[src/rtl/input_sr.sv]
// Input-side packing shift register: 16-bit pushes into a circular buffer, 1- or 2-word registered pops.
// Optional sticky overflow/underflow flags are built when INPUT_SR_ERR_EN is defined.
module input_sr #(
    parameter int DWIDTH = 16,
    parameter int DEPTH  = 4
) (
    input  logic                       clk,
    input  logic                       reset,
    input  logic [DWIDTH-1:0]          data_in,
    input  logic                       wen,
    output logic                       full,
    input  logic                       ren_w1,
    input  logic                       ren_w2,
    output logic                       avail_w1,
    output logic                       avail_w2,
    output logic [2*DWIDTH-1:0]        data_out,
    output logic                       valid,
    output logic [$clog2(DEPTH):0]     count,
    output logic [1:0]                 err
);

    localparam int AW = $clog2(DEPTH);
    localparam logic [AW:0] DEPTH_C = (AW+1)'(DEPTH);
    localparam logic [AW:0] ONE_C   = (AW+1)'(1);
    localparam logic [AW:0] TWO_C   = (AW+1)'(2);

    logic [DWIDTH-1:0]   mem_r [DEPTH];
    logic [AW-1:0]       wr_ptr_r;
    logic [AW-1:0]       rd_ptr_r;
    logic [AW:0]         count_r;
    logic [2*DWIDTH-1:0] data_out_r;
    logic                valid_r;

    logic                push_s;
    logic                pop1_s;
    logic                pop2_s;
    logic [AW-1:0]       rd_ptr_p1_s;
    logic [AW:0]         count_nxt_s;

    // Accept/reject decisions, all taken from the registered occupancy
    always_comb begin
        push_s      = wen && (count_r < DEPTH_C);
        pop2_s      = ren_w2 && (count_r >= TWO_C);
        pop1_s      = !ren_w2 && ren_w1 && (count_r >= ONE_C);
        rd_ptr_p1_s = rd_ptr_r + AW'(1);
        count_nxt_s = count_r;
        if (push_s) begin
            count_nxt_s = count_nxt_s + ONE_C;
        end else begin
            count_nxt_s = count_nxt_s;
        end
        if (pop2_s) begin
            count_nxt_s = count_nxt_s - TWO_C;
        end else if (pop1_s) begin
            count_nxt_s = count_nxt_s - ONE_C;
        end else begin
            count_nxt_s = count_nxt_s;
        end
    end

    // Storage array; intentionally not reset, writes suppressed during reset
    always_ff @(posedge clk) begin
        if (reset && push_s) begin
            mem_r[wr_ptr_r] <= data_in;
        end
    end

    // Pointers, occupancy and registered pop data
    always_ff @(posedge clk) begin
        if (!reset) begin
            wr_ptr_r   <= '0;
            rd_ptr_r   <= '0;
            count_r    <= '0;
            data_out_r <= '0;
            valid_r    <= 1'b0;
        end else begin
            count_r <= count_nxt_s;
            if (push_s) begin
                wr_ptr_r <= wr_ptr_r + AW'(1);
            end
            if (pop2_s) begin
                data_out_r <= {mem_r[rd_ptr_p1_s], mem_r[rd_ptr_r]};
                rd_ptr_r   <= rd_ptr_r + AW'(2);
                valid_r    <= 1'b1;
            end else if (pop1_s) begin
                data_out_r <= {{DWIDTH{1'b0}}, mem_r[rd_ptr_r]};
                rd_ptr_r   <= rd_ptr_p1_s;
                valid_r    <= 1'b1;
            end else begin
                valid_r    <= 1'b0;
            end
        end
    end

`ifdef INPUT_SR_ERR_EN
    logic [1:0] err_r;

    // Sticky overflow (bit 0) and underflow (bit 1) flags, cleared only by reset
    always_ff @(posedge clk) begin
        if (!reset) begin
            err_r <= 2'b00;
        end else begin
            if (wen && (count_r == DEPTH_C)) begin
                err_r[0] <= 1'b1;
            end
            if ((ren_w2 && (count_r < TWO_C)) ||
                (ren_w1 && !ren_w2 && (count_r == '0))) begin
                err_r[1] <= 1'b1;
            end
        end
    end

    assign err = err_r;
`else
    assign err = 2'b00;
`endif

    assign full     = (count_r == DEPTH_C);
    assign avail_w1 = (count_r >= ONE_C);
    assign avail_w2 = (count_r >= TWO_C);
    assign data_out = data_out_r;
    assign valid    = valid_r;
    assign count    = count_r;

endmodule

[config.mk]
export PLATFORM = asap7
export DESIGN_NAME = input_sr
export DESIGN_NICKNAME = d
export VERILOG_FILES = /design/src/rtl/input_sr.sv
export SDC_FILE = /design/constraint.sdc
export NUM_CORES = 1
export LEC_CHECK = 0
export BUFFER_PORTS_ARGS = -buffer_cell BUFx2_ASAP7_75t_R
export CORE_MARGIN = 1
export CORE_UTILIZATION = 40
export CORNER = WC
export DETAILED_ROUTE_END_ITERATION = 16
export PLACE_DENSITY = 0.66
export SYNTH_ARGS = -nofsm -noshare
export SYNTH_HDL_FRONTEND = slang
export SYNTH_SLANG_ARGS = --single-unit
export TNS_END_PERCENT = 10
[constraint.sdc]
# times in ps, capacitances in fF
create_clock -name clk -period 400 [get_ports clk]
set_clock_uncertainty 5 [all_clocks]
set_input_delay 0 -clock clk [delete_from_list [all_inputs] [get_ports clk]]
set_output_delay 0 -clock clk [all_outputs]
set_load 1 [all_outputs]
==> out/metrics.cfg <==
[die]
start_util_pct=40.5
dieWidth_um=15.9
fp.dieArea_um2=252
io_pins=62
dieHeight_um=15.9
num_rows=51
core_area_um2=190

[final_layout]
layoutNonFillerInstCount=825
stdcell_area_um2=88.9
area_growth_pct=15.5
num-fill-cells=956
antenna_cells_inserted=0
finish.net_count=739
fraction_of_final_layout_cells_sized_beyond_drive_strength_1_pct=45.6
layout.area.seq_um2=31.0
multi_input_comb_area_um2=36.8

[timing]
rsz0062_at_grt=no
fmax_mhz=2580
fin_ws_ps=13.0
timing_hold_violations_final=0
timing.setup.tns_ps=0
layout_min_cycle_time_ps=387
finalCritPeriodShare_pct=96.8
maxSlewViolCount=0
slew_hr_pct=39.8
setup-violations-final=0
worst-slew-pin-transition_ps=193

[global_routing]
pin_count_of_the_biggest_net_entering_global_routing=41
groute.usage.overall_pct=7.42
grt.overflow.total=0
first_global_vias=4946
first_pass_grt_wire_length_um=2410

[worst_setup_path]
crit_chain=BUFx2, AND5x1, BUFx6f, NOR2x1, AO21x1, BUFx2
critical_path_arrival_ps=483
start_kind=flip-flop
reg2reg_slack_ps=13
reg2reg_from=count[2]
worst_path_max_delay_cell=DFFHQNx1
crit_fanout=32
slowest_delay_ps=106
critPathLaunch=count[2]
worstSetupEndpointType=flip-flop
setup.worst_path.end=mem_r[2][10]
cp_data_required_time_ps=496
r2r_cells=6
reg2reg_to=mem_r[2][10]
timing_worst_setup_path_type=flip-flop to flip-flop
path_common_cell=BUFx2

[synthesis]
synth_largest_area_cell=DFFHQNx1
synth_seq_cells=106
synth_largest_type_area_fraction_pct=40.1
synth_top_cells_by_area=DFFHQNx1, OA211x2, NAND2x1, OA21x2, NOR2x1
cell_area_after_synthesis_um2=77.0
postSynthCellCount=618
synth-seq-area-share_pct=40.1
synth.avg_cell_area_um2=0.125
yosys_warnings=1
yosysUniqueCellTypes=26

[drt]
vias=5407
wl_um=1510
initialDrtViolationCount=128
drtAntennaViolNets=0
detail_route.wl_per_cell_um=1.83
vias_per_cell=6.55
first_pass_iters=4
route.detailed.drc=0

[place]
placed_cells_incl_taps=739
dpl.hpwl_um=1070
dp_slack_ps=22.5
placement.io_buffers=59
placedInstanceArea_um2=80.4
place_congestion=0.564

[worst_hold_path]
hp-class=input port to flip-flop

[clocking]
clk-insertion-delay-late_ps=98
maximum_clock_insertion_buffer_count=2
postCtsSetupBuffers=0
tritoncts_clock_tree=built
tritoncts.num_buffers=9
htreeDepth=3
clk_root_buffer_cell=BUFx4
path_clk_slew_ps=50
clock-sinks=106

[outcome]
run_status=finished, final reports clean

[pwr]
power-per-cell-area_nw_per_um2=10600
power.ir.vdd_worst_mv=2.84
static-leakage-power_nw=1130

[job]
timing.max_cap.violations=0

routing by layer:
layer	vias up	GRT usage, %	wire length, µm
M1	2227	-	-
M2	2848	19.6	681
M3	290	13.2	651
M4	42	1.62	134
M5	0	2.12	43
M6	0	0	0
M7	-	0	0
sequential cells by signal, summed over array words and instances (netlist names), named ones only:
| name | cells |
|---|---|
| data_out | 32 |
| rd_ptr_r | 2 |
| valid | 1 |
| wr_ptr_r | 2 |
| count | 3 |
| mem_r | 64 |
report_power, final:
group          internal (mW)  switching, mW
clock network          0.133         0.0861
registers              0.357         0.0550
logic                  0.183          0.130
cell type report:
type	count	area share [%]
Tap cell	102	3.34
Sequential cell	106	34.8
Clock buffer	14	3.49
Clock inverter	2	0.246
Timing Repair Buffer	149	12.9
Inverter	75	3.72
Tie cell	2	0.0984
Multi-Input combinational cell	375	41.4
synthesized netlist by cell type:
| library cell | count |
|---|---|
| DFFHQNx1 | 106 |
| NAND2x1 | 84 |
| OA211x2 | 82 |
| INVx1 | 73 |
| NOR2x1 | 50 |
| AO21x1 | 49 |
| OA21x2 | 49 |
| BUFx2 | 39 |
| AND2x2 | 23 |
| OR3x1 | 18 |
| BUFx6f | 14 |
| BUFx3 | 5 |
| XNOR2x2 | 5 |
| AND5x1 | 4 |
| AND3x1 | 3 |
| AND4x1 | 2 |
| BUFx12f | 2 |
| INVx2 | 2 |
| BUFx4f | 1 |
| NAND3x1 | 1 |
| OA221x2 | 1 |
| OAI21x1 | 1 |
| OR2x6 | 1 |
| OR4x1 | 1 |
| OR5x1 | 1 |
| TIELOx1 | 1 |
critical path, delay by kind of cell, from the launching register on:
kind,cells,cell delay (ps)
DFF,1,106
buffers and inverters,3,133
AOI/OAI and AO/OA,1,37
and+or+nand+nor,2,91
worst min-delay path by stage:
stage	startpoint	cells after the start	end
2_1_floorplan	data_in[10]	1	mem_r[1][10]
3_3_place_gp	data_in[6]	2	mem_r[0][6]
3_5_place_dp	data_in[2]	2	mem_r[2][2]
4_1_cts	ren_w2	5	count[1]
5_1_grt	data_in[10]	5	mem_r[1][10]
6_report	data_in[6]	5	mem_r[1][6]
timing repair:
item	in CTS	in global routing
endpoints found under the hold margin	69	0
setup endpoints to repair	0	13
hold buffers	70	0
resized for setup	0	3
metrics by stage:
stage	hold WS [ps]	utilization, %	power, mW
4_1_cts	1.46	46.7	0.946
3_5_place_dp	40.9	42.2	0.715
3_3_place_gp	40.5	42.2	0.710
5_1_grt	2.40	46.7	0.976
6_report	4.82	46.7	0.945
2_1_floorplan	7.73	-	0.688
layout by cell type (no fill, tap or decap):
| cell | n |
|---|---|
| OR5x1 | 1 |
| DFFHQNx3 | 1 |
| AND3x1 | 3 |
| BUFx6f | 8 |
| INVx1 | 73 |
| NAND3x1 | 1 |
| DFFHQNx2 | 1 |
| INVx2 | 2 |
| OAI21x1 | 1 |
| BUFx24 | 5 |
| XNOR2x2 | 5 |
| NOR2x1 | 50 |
| BUFx3 | 3 |
| AND2x2 | 23 |
| INVx6 | 1 |
| AND5x1 | 4 |
| INVx5 | 1 |
| OR4x1 | 1 |
| OA211x2 | 82 |
| OA221x2 | 1 |
| BUFx2 | 138 |
| OA21x2 | 49 |
| NAND2x1 | 84 |
| DFFHQNx1 | 104 |
| BUFx4 | 9 |
| TIELOx1 | 2 |
| AO21x1 | 49 |
| OR3x1 | 18 |
| AND4x1 | 2 |
| OR2x6 | 1 |
kinds of logic after synthesis:
group,share of synthesized area [%]
DFF,40.1
other,0.0568
buffers and inverters,12.0
AOI/OAI and AO/OA,24.9
and+or+nand+nor,21.8
xor gates and xnor gates,1.04
(Power assumes the default switching activity.)
